### config.mk
export PLATFORM = ihp-sg13g2
export DESIGN_NAME = filtered_inverter_bank
export DESIGN_NICKNAME = d
export VERILOG_FILES = /design/src/rtl/filtered_inverter_bank.sv
export SDC_FILE = /design/constraint.sdc
export NUM_CORES = 1
export LEC_CHECK = 0
export BUFFER_PORTS_ARGS = -buffer_cell sg13g2_buf_2
export CORE_ASPECT_RATIO = 0.9
export CORE_MARGIN = 20
export CORE_UTILIZATION = 55
export DETAILED_ROUTE_END_ITERATION = 10
export PLACE_DENSITY = 0.76
export SLEW_MARGIN = 20
export SYNTH_ARGS = -nofsm -noshare
export SYNTH_HDL_FRONTEND = slang
export SYNTH_SLANG_ARGS = --single-unit
### constraint.sdc
create_clock -name clk -period 2.74 [get_ports clk]
set_input_delay 0.274 -clock clk [delete_from_list [all_inputs] [get_ports clk]]
set_output_delay 0.274 -clock clk [all_outputs]
set_load 0.02 [all_outputs]
### src/rtl/filtered_inverter_bank.sv
// Multi-channel clocked inverter/buffer. Each channel has a glitch filter that accepts a new level
// only after FILTER stable cycles, and the block keeps a saturating count of accepted transitions.
module filtered_inverter_bank #(
  parameter int unsigned WIDTH  = 8,
  parameter int unsigned FILTER = 4,
  parameter int unsigned EVT_W  = 16
) (
  input  logic             clk,
  input  logic             rst,
  input  logic             en,
  input  logic [WIDTH-1:0] in,
  input  logic [WIDTH-1:0] invert_mask,
  input  logic             clr_count,
  output logic [WIDTH-1:0] out,
  output logic [WIDTH-1:0] changed,
  output logic [EVT_W-1:0] edge_count
);

  localparam int unsigned CntW = (FILTER > 1) ? $clog2(FILTER) : 1;
  localparam int unsigned PcW  = $clog2(WIDTH + 1);
  localparam int unsigned SumW = EVT_W + PcW + 1;

  localparam logic [CntW-1:0] CntMax = CntW'(FILTER - 1);
  localparam logic [SumW-1:0] EvtMax = (SumW'(1) << EVT_W) - SumW'(1);

  logic [WIDTH-1:0] in_q, in_d;
  logic [WIDTH-1:0] f_q, f_d;
  logic [CntW-1:0]  cnt_q [WIDTH];
  logic [CntW-1:0]  cnt_d [WIDTH];
  logic [WIDTH-1:0] changed_q;
  logic [EVT_W-1:0] count_q, count_d;

  logic [WIDTH-1:0] upd;
  logic [PcW-1:0]   pop;
  logic [SumW-1:0]  sum;

  always_comb begin
    in_d = in_q;
    f_d  = f_q;
    upd  = '0;
    for (int unsigned i = 0; i < WIDTH; i++) begin
      cnt_d[i] = cnt_q[i];
    end
    if (en) begin
      in_d = in;
      for (int unsigned i = 0; i < WIDTH; i++) begin
        if (in_q[i] == f_q[i]) begin
          // Input fell back to the accepted level: a pending change was a glitch.
          cnt_d[i] = '0;
        end else if (cnt_q[i] == CntMax) begin
          f_d[i]   = in_q[i];
          cnt_d[i] = '0;
          upd[i]   = 1'b1;
        end else begin
          cnt_d[i] = cnt_q[i] + CntW'(1);
        end
      end
    end
  end

  always_comb begin
    pop = '0;
    for (int unsigned i = 0; i < WIDTH; i++) begin
      pop = pop + PcW'(upd[i]);
    end
    sum     = SumW'(count_q) + SumW'(pop);
    count_d = count_q;
    // Clear takes priority over any simultaneous increment and ignores en.
    if (clr_count) begin
      count_d = '0;
    end else if (sum > EvtMax) begin
      count_d = EvtMax[EVT_W-1:0];
    end else begin
      count_d = sum[EVT_W-1:0];
    end
  end

  always_ff @(posedge clk) begin
    if (rst) begin
      in_q      <= '0;
      f_q       <= '0;
      changed_q <= '0;
      count_q   <= '0;
      for (int unsigned i = 0; i < WIDTH; i++) begin
        cnt_q[i] <= '0;
      end
    end else begin
      in_q      <= in_d;
      f_q       <= f_d;
      changed_q <= upd;
      count_q   <= count_d;
      for (int unsigned i = 0; i < WIDTH; i++) begin
        cnt_q[i] <= cnt_d[i];
      end
    end
  end

  // Polarity is applied after the filter so mask changes never disturb filter state.
  assign out        = f_q ^ invert_mask;
  assign changed    = changed_q;
  assign edge_count = count_q;

endmodule

==> results of run 1 <==
## flip-flops by register name (all words and copies together) (netlist names)
name	flops
changed	8
cnt_q	16
edge_count	16
f_q	8
in_q	8
## cell usage after synthesis (all sizes together) (6+ instances only)
library cell,count,area share [%]
dfrbpq,56,45
nand2,55,6.6
a21oi,34,5.2
nor2,28,3.3
o21ai,24,3.6
buf,22,3.2
nand3,22,3.3
nand2b,15,2.2
xor2,15,3.6
a221oi,14,3.3
nor3,13,1.9
a22oi,12,2.1
inv,11,0.99
and3,10,2.1
nor2b,10,1.5
and2,9,1.3
xnor2,9,2.2
nand4,8,1.4
nand3b,7,1.5
and4,6,1.4
mux2,6,1.8
## critical path, delay by kind of cell (launching register included)
kind,cells,cell delay (ps)
xor+xnor,1,290
buf+inv,2,280
simple gates,6,1110
compound gates,3,390
flops,1,250
## cell type report
type                    count  area share [%]
clock buffers               9            1.84
flip-flops and latches     56            38.6
inverters                  11           0.843
repair buffers             81            9.81
tie cells                  56            5.72
multi-input cells         308            43.1
## through the flow
stage	cell area, um2	setup slack, ps
6_report	7100	305
2_1_floorplan	6470	715
3_3_place_gp	6970	396
5_1_grt	7100	115
4_1_cts	7100	318
3_5_place_dp	6970	268
## routing by layer
| metal | vias up | global-route usage, % | routed length [um] | share of wire [%] |
|---|---|---|---|---|
| Metal4 | 0 | 0 | 321 | 2.9 |
| Metal1 | 1641 | - | - | - |
| Metal2 | 1324 | 17.8 | 5730 | 52 |
| Metal3 | 55 | 11.9 | 4960 | 45 |
| Metal5 | - | 0 | 0 | 0 |
## worst min path at each step
stage	from	slack (ps)	end
2_1_floorplan	cnt_q[0][7]	290	cnt_q[0][7]
3_3_place_gp	edge_count[5]	310	edge_count[5]
3_5_place_dp	cnt_q[0][7]	320	cnt_q[0][7]
4_1_cts	in[2]	190	in_q[2]
5_1_grt	in[1]	180	in_q[1]
6_report	in[2]	200	in_q[2]
## power by group
| group | switching [uW] | internal, uW |
|---|---|---|
| clock | 172 | 121 |
| combinational | 44.6 | 26.1 |
| sequential | 6.78 | 1110 |
| total | 223 | 1260 |
## kinds of logic after synthesis
family | after synthesis
compound gates | 85
xor+xnor | 24
buf+inv | 33
flops | 56
mux | 6
other cells | 1
simple gates | 193
==> flow_summary_export.csv, run 1 <==
group,metric,value,unit
critical_path,start_kind,"flop",
floorplan,die_w,151,um
hold_path,hold_depth,3,
hold_path,hp-class,"input pin to flop",
routing,viasPerCell,5.80,
clock_network,numCtsBuffers,9,
grt,grt-ovfl-total,0,
routing,drcViolationCount,0,
sta,hold_slack,204,ps
placement,dp.cells,512,
synthesis,synthDistinctLibCells,31,
synthesis,ys_warn_count,1,
finish,seq_area,2740,um2
sta,rsz0062_at_grt,"false",
finish,final_cell_mix,"dfrbpq_1 (56), tiehi (56), nand2_1 (55)",
sta,max_freq,0.411,GHz
sta,maxSlewViolCount,0,
grt,grt.total_usage,7.28,%
critical_path,arrival,2540,ps
finish,n_antenna_cell,0,
critical_path,r2r-start,"f_q[2]",
sta,tightest_slew,351,ps
power,max-vdd-ir-drop,3.05,mV
routing,num_vias,3020,
sta,finalSetupTns,0,ps
critical_path,worstPathCellList,"xor2_1 -> nand4_1 -> o21ai_1 -> and3_1 -> or3_1 -> a221oi_1 -> o21ai_1 -> nand3_1 -> buf_8 -> buf_1 -> and4_1 -> nor3_1",
routing,postRouteAntennaNets,0,
synthesis,synth_cells,398,
finish,final_core_util,68.1,%
sta,skew,8.13,ps
synthesis,synth_flop_cell,"dfrbpq_1",
synthesis,synth_comb_area_leader,"simple AND/OR/NAND/NOR gates",
power,power_density,209,nW/um2
clock_network,clkLatencyLatePin,240,ps
sta,timing.final.crit_period,2440,ps
synthesis,ys_seq_elements,56,
clock_network,htreeDepth,3,
critical_path,rr_worst_depth,12,
critical_path,crit_path_frequent_cell,"o21ai_1",
clock_network,cts_max_path_buffers,2,
finish,area_delta_synth_final,17.0,%
critical_path,cpMaxStageDelayCell,"nand3_1",
routing,wl,11000,um
clock_network,cts_tree,"built",
status,status,"completed",
floorplan,n_tap_cell,0,
flow_run,cap_violations,0,
clock_network,cts_setup_buffers,0,
synthesis,synth_mux_area_share,1.79,%
grt,grt_pass1_vias,3084,
critical_path,path_max_fanout,8,
floorplan,rows,25,
sta,drv_fanout,0,
synthesis,synthSimpleGateAreaFrac,28.5,%
sta,fin_crit_sh,88.9,%
critical_path,crit_type,"flop to flop",
placement,io_buffers,51,
clock_network,path_clk_slew,50,ps
synthesis,avgSynthCellArea,15.2,um2
synthesis,synth_xor_area_share,5.74,%
floorplan,core,10400,um2
finish,multiInputGateArea,3060,um2
power,p_leak,0.229,uW
critical_path,startpoint,"f_q[2]",
clock_network,cts_resized,0,
critical_path,r2r_setup_slack,300,ps
floorplan,start_util,58.2,%
clock_network,cts_sinks,56,
synthesis,ys_seq_area_share,45.2,%
placement,gp_congestion,0.496,
floorplan,io_pins,52,
grt,grt_pass1_wl,17900,um
floorplan,dieHeight,140,um
clock_network,cts_root_buf,"buf_4",
routing,drt_iter0_markers,184,
finish,fin_nets,543,
synthesis,syn_area,6070,um2
sta,setup_viol,0,
grt,antenna_found_initial,0,
placement,hpwlAfterDp,8790,um
grt,grt_max_degree,9,
critical_path,slowest_delay,330,ps
floorplan,die-area,21000,um2
critical_path,timing.rr.end,"edge_count[5]",
critical_path,end_kind,"flop",
finish,finalNonFillerCells,521,
sta,finalHoldViolCount,0,
power,power.total,1480,uW
sta,slew_headroom,86.0,%
finish,drive_above_1_share,12.3,%
critical_path,required,2850,ps
finish,final.fill_count,568,
critical_path,endpoint,"edge_count[5]",
routing,wl_per_cell,21.1,um
synthesis,synth_compound_area_share,14.5,%
clock_network,ctsHoldBuffers,0,
routing,drt-pass1-iter-count,5,
Note: power is estimated with default switching activity, not from simulation.
==> inputs of run 2 (changes only) <==
--- a/config.mk
+++ b/config.mk
@@ -10,7 +10,8 @@
 export CORE_MARGIN = 20
 export CORE_UTILIZATION = 55
 export DETAILED_ROUTE_END_ITERATION = 10
-export PLACE_DENSITY = 0.76
+export GPL_ROUTABILITY_DRIVEN = 0
+export PLACE_DENSITY = 0.78
 export SLEW_MARGIN = 20
 export SYNTH_ARGS = -nofsm -noshare
 export SYNTH_HDL_FRONTEND = slang
==> flow_summary_export.csv, run 2 (synthesis results as in run 1) <==
group,metric,value,unit
hold_path,hold_depth,2,
finish,fin_nets,540,
sta,finalSetupTns,0,ps
critical_path,timing.rr.end,"edge_count[4]",
routing,drcViolationCount,0,
clock_network,numCtsBuffers,9,
routing,postRouteAntennaNets,0,
power,p_sw,224,uW
hold_path,min_from,"rst",
critical_path,crit_type,"flop to flop",
critical_path,end_kind,"flop",
power,p_leak,0.229,uW
grt,grt_max_degree,9,
critical_path,arrival,2480,ps
power,power_density,210,nW/um2
critical_path,crit_path_frequent_cell,"nand3_1",
sta,timing.final.crit_period,2380,ps
sta,maxSlewViolCount,0,
floorplan,io_pins,52,
grt,antenna_found_initial,0,
routing,wl,10900,um
clock_network,ctsHoldBuffers,0,
sta,skew,8.79,ps
flow_run,cap_violations,0,
hold_path,hp-class,"input pin to flop",
clock_network,htreeDepth,3,
clock_network,cts_tree,"built",
critical_path,r2r-start,"f_q[2]",
routing,drt-pass1-iter-count,4,
placement,postPlaceCellArea,6930,um2
floorplan,rows,25,
power,power.total,1480,uW
sta,setup_viol,0,
sta,slew_headroom,88.5,%
power,p_int,1260,uW
power,swShare,15.1,%
floorplan,n_tap_cell,0,
floorplan,core,10400,um2
power,power.share.sequential,75.4,%
grt,grt-ovfl-total,0,
clock_network,cts_sinks,56,
critical_path,r2r_setup_slack,360,ps
routing,wl_per_cell,21.1,um
clock_network,cts_setup_buffers,0,
clock_network,cts_root_buf,"buf_4",
floorplan,dieHeight,140,um
sta,drv_fanout,0,
critical_path,cpMaxStageDelayCell,"nand4_1",
clock_network,cts_resized,0,
routing,num_vias,3015,
finish,area_delta_synth_final,16.4,%
sta,finalHoldViolCount,0,
finish,drive_above_1_share,12.4,%
hold_path,worstHoldEndpoint,"cnt_q[0][3]",
finish,n_antenna_cell,0,
clock_network,cts_max_path_buffers,2,
sta,tightest_slew,288,ps
critical_path,path_max_fanout,7,
sta,fin_crit_sh,87.0,%
clock_network,clkLatencyLatePin,240,ps
placement,io_buffers,51,
power,p_clk_share,19.8,%
critical_path,start_kind,"flop",
grt,grt_pass1_vias,3055,
critical_path,rr_worst_depth,12,
routing,viasPerCell,5.82,
routing,drt_iter0_markers,206,
floorplan,die-area,21000,um2
status,status,"completed",
critical_path,worstPathCellList,"xor2_1 -> nand4_1 -> nand3_1 -> nand3_1 -> o21ai_1 -> a221oi_1 -> o21ai_1 -> nand3_1 -> buf_1 -> buf_1 -> and3_1 -> nor3_1",
critical_path,required,2830,ps
finish,final.fill_count,560,
finish,final_core_util,67.7,%
finish,design_area,7060,um2
sta,rsz0062_at_grt,"false",
grt,grt.total_usage,7.19,%
critical_path,critPathBufInv,2,
power,max-vdd-ir-drop,2.61,mV
sta,max_freq,0.420,GHz
clock_network,path_clk_slew,50,ps
critical_path,slowest_delay,320,ps
floorplan,start_util,58.2,%
critical_path,crit_family,"simple AND/OR/NAND/NOR gates",
grt,grt_pass1_wl,17600,um
placement,hpwlAfterDp,8630,um
power,comb_power_share,4.8,%
floorplan,die_w,151,um
finish,final_cell_mix,"dfrbpq_1 (56), tiehi (56), nand2_1 (55)",
-- run 2: cell count changes in the layout (fill, tap and decap cells not counted) --
cell,delta
buf_1,-3
buf_2,+1
buf_8,-1
-- run 2: routing by layer --
layer   part of all wire [%]  vias to the layer above  GRT usage, %  wire length, um
Metal1                     -                     1626             -                -
Metal2                    53                     1350          17.5             5780
Metal3                    46                       39          11.8             5000
Metal4                   1.2                        0             0              130
Metal5                     0                        -             0                0
-- run 2: area by class of cell --
| cell class | instances | area [um2] | area share [%] |
|---|---|---|---|
| Inverter | 11 | 59.9 | 0.848 |
| Clock buffer | 9 | 131 | 1.85 |
| Tie cell | 56 | 406 | 5.75 |
| Timing Repair Buffer | 78 | 660 | 9.35 |
| Sequential cell | 56 | 2740 | 38.8 |
| Multi-Input combinational cell | 308 | 3060 | 43.4 |
-- run 2: through the flow --
step                      setup WS, ps  cells  hold WS (ps)
final                              357    518           200
after global routing               174    518           182
after CTS                          397    518           189
after detailed placement           316    509           312
after global placement             395    509           310
after floorplan                    715    453           294
-- run 2: power by group through the flow --
stage	combinational, uW	sequential (uW)	clock (uW)
2_1_floorplan	45.1	1130	0
3_3_place_gp	68.2	1130	0
3_5_place_dp	69.9	1140	0
4_1_cts	70.0	1120	305
5_1_grt	79.2	1120	331
6_report	71.2	1120	294
-- run 2: worst max path at each step --
stage | startpoint | endpoint | slack [ps] | depth (start not counted)
finish | f_q[2] | edge_count[4] | 360 | 12
global placement | en | edge_count[7] | 400 | 14
detailed placement | en | edge_count[5] | 320 | 14
global route | f_q[2] | edge_count[4] | 170 | 12
floorplan | en | edge_count[13] | 720 | 14
CTS | f_q[2] | edge_count[4] | 400 | 12
==> inputs of run 3 (changes only) <==
==> constraint.sdc (replaced) <==
create_clock -name clk -period 2.76 [get_ports clk]
set_input_delay 0.276 -clock clk [delete_from_list [all_inputs] [get_ports clk]]
set_output_delay 0.276 -clock clk [all_outputs]
set_load 0.02 [all_outputs]
==> flow_summary_export.csv, run 3 (synthesis results as in run 1) <==
group,metric,value,unit
placement,dp_slack,348,ps
sta,finalSetupTns,0,ps
placement,hpwlAfterDp,8560,um
floorplan,dieHeight,140,um
routing,wl_per_cell,20.7,um
placement,dp.cells,510,
clock_network,htreeDepth,3,
sta,timing.final.crit_period,2390,ps
finish,fin_nets,541,
routing,viasPerCell,5.81,
clock_network,ctsHoldBuffers,0,
sta,rsz0062_at_grt,"false",
sta,tightest_slew,289,ps
floorplan,rows,25,
grt,antenna_found_initial,0,
clock_network,cts_resized,0,
floorplan,io_pins,52,
grt,grt_pass1_vias,2907,
clock_network,cts_max_path_buffers,2,
floorplan,core,10400,um2
grt,grt-ovfl-total,0,
clock_network,clkLatencyLatePin,230,ps
critical_path,r2r_setup_slack,370,ps
clock_network,cts_tree,"built",
finish,area_delta_synth_final,16.5,%
finish,final.fill_count,553,
critical_path,end_kind,"flop",
sta,finalHoldViolCount,0,
flow_run,cap_violations,0,
routing,drt_iter0_markers,186,
sta,setup_viol,0,
routing,drt-pass1-iter-count,4,
critical_path,start_kind,"flop",
floorplan,die-area,21000,um2
finish,n_antenna_cell,0,
grt,grt_max_degree,9,
routing,drcViolationCount,0,
sta,drv_fanout,0,
sta,fin_crit_sh,86.6,%
power,max-vdd-ir-drop,4.51,mV
clock_network,cts_sinks,56,
sta,skew,5.69,ps
clock_network,path_clk_slew,50,ps
floorplan,die_w,151,um
status,status,"completed",
clock_network,numCtsBuffers,9,
routing,wl,10800,um
clock_network,cts_setup_buffers,0,
finish,final_cell_mix,"dfrbpq_1 (56), tiehi (56), nand2_1 (55)",
sta,slew_headroom,88.5,%
finish,finalNonFillerCells,519,
grt,grt.total_usage,7.00,%
finish,drive_above_1_share,12.3,%
hold_path,hp-class,"input pin to flop",
floorplan,n_tap_cell,0,
routing,num_vias,3017,
power,p_leak,0.233,uW
routing,postRouteAntennaNets,0,
placement,io_buffers,51,
power,power_density,207,nW/um2
grt,grt_pass1_wl,17200,um
finish,seq_area,2740,um2
floorplan,start_util,58.2,%
sta,maxSlewViolCount,0,
critical_path,path_max_fanout,7,
sta,max_freq,0.419,GHz
critical_path,arrival,2490,ps
finish,multiInputGateArea,3060,um2
critical_path,crit_type,"flop to flop",
sta,fin_ws,371,ps
critical_path,required,2860,ps
clock_network,cts_root_buf,"buf_4",
[run 3: final cells by class]
type                            instances  area share, %
Tie cell                               56           5.75
Inverter                               11          0.847
Clock buffer                            9           1.85
Multi-Input combinational cell        308           43.3
Timing Repair Buffer                   79           9.44
Sequential cell                        56           38.8
[run 3: metrics by stage]
step	instance area (um2)	utilization [%]	power, uW	hold slack, ps
2_1_floorplan	6470	-	1170	294
3_3_place_gp	6940	66.5	1190	310
3_5_place_dp	6940	66.5	1200	314
4_1_cts	7070	67.8	1480	202
5_1_grt	7070	67.8	1510	186
6_report	7070	67.8	1470	214
[run 3: metal layers]
metal	routed length [um]	share of wire, %	global-route usage [%]	vias up
Metal5	0	0	0	-
Metal2	5680	53	16.8	1309
Metal4	273	2.5	0	0
Metal3	4800	45	11.7	77
Metal1	-	-	-	1631
[run 3: worst max-delay path: stages (launching register included)]
cell and delay, ps:
dfrbpq_1 240, xor2_1 290, nand4_1 310, nand3_1 110, nand3_1 120, o21ai_1 200, a221oi_1 140, o21ai_1 130
nand3_1 250, buf_2 170, buf_1 120, and4_1 110, nor3_1 80
[run 3: where the power goes]
part | total [uW] | internal, uW | switching, uW
clock network | 283 | 120 | 163
registers | 1110 | 1100 | 7.20
logic | 70.2 | 25.9 | 44.3
total | 1470 | 1250 | 214
[run 3: final timing paths]
check / from / to / cells after the start
min reg2reg: edge_count[5] / edge_count[5] / 2
max: f_q[2] / edge_count[7] / 12
max reg2reg: f_q[2] / edge_count[7] / 12
min: in[3] / in_q[3] / 3
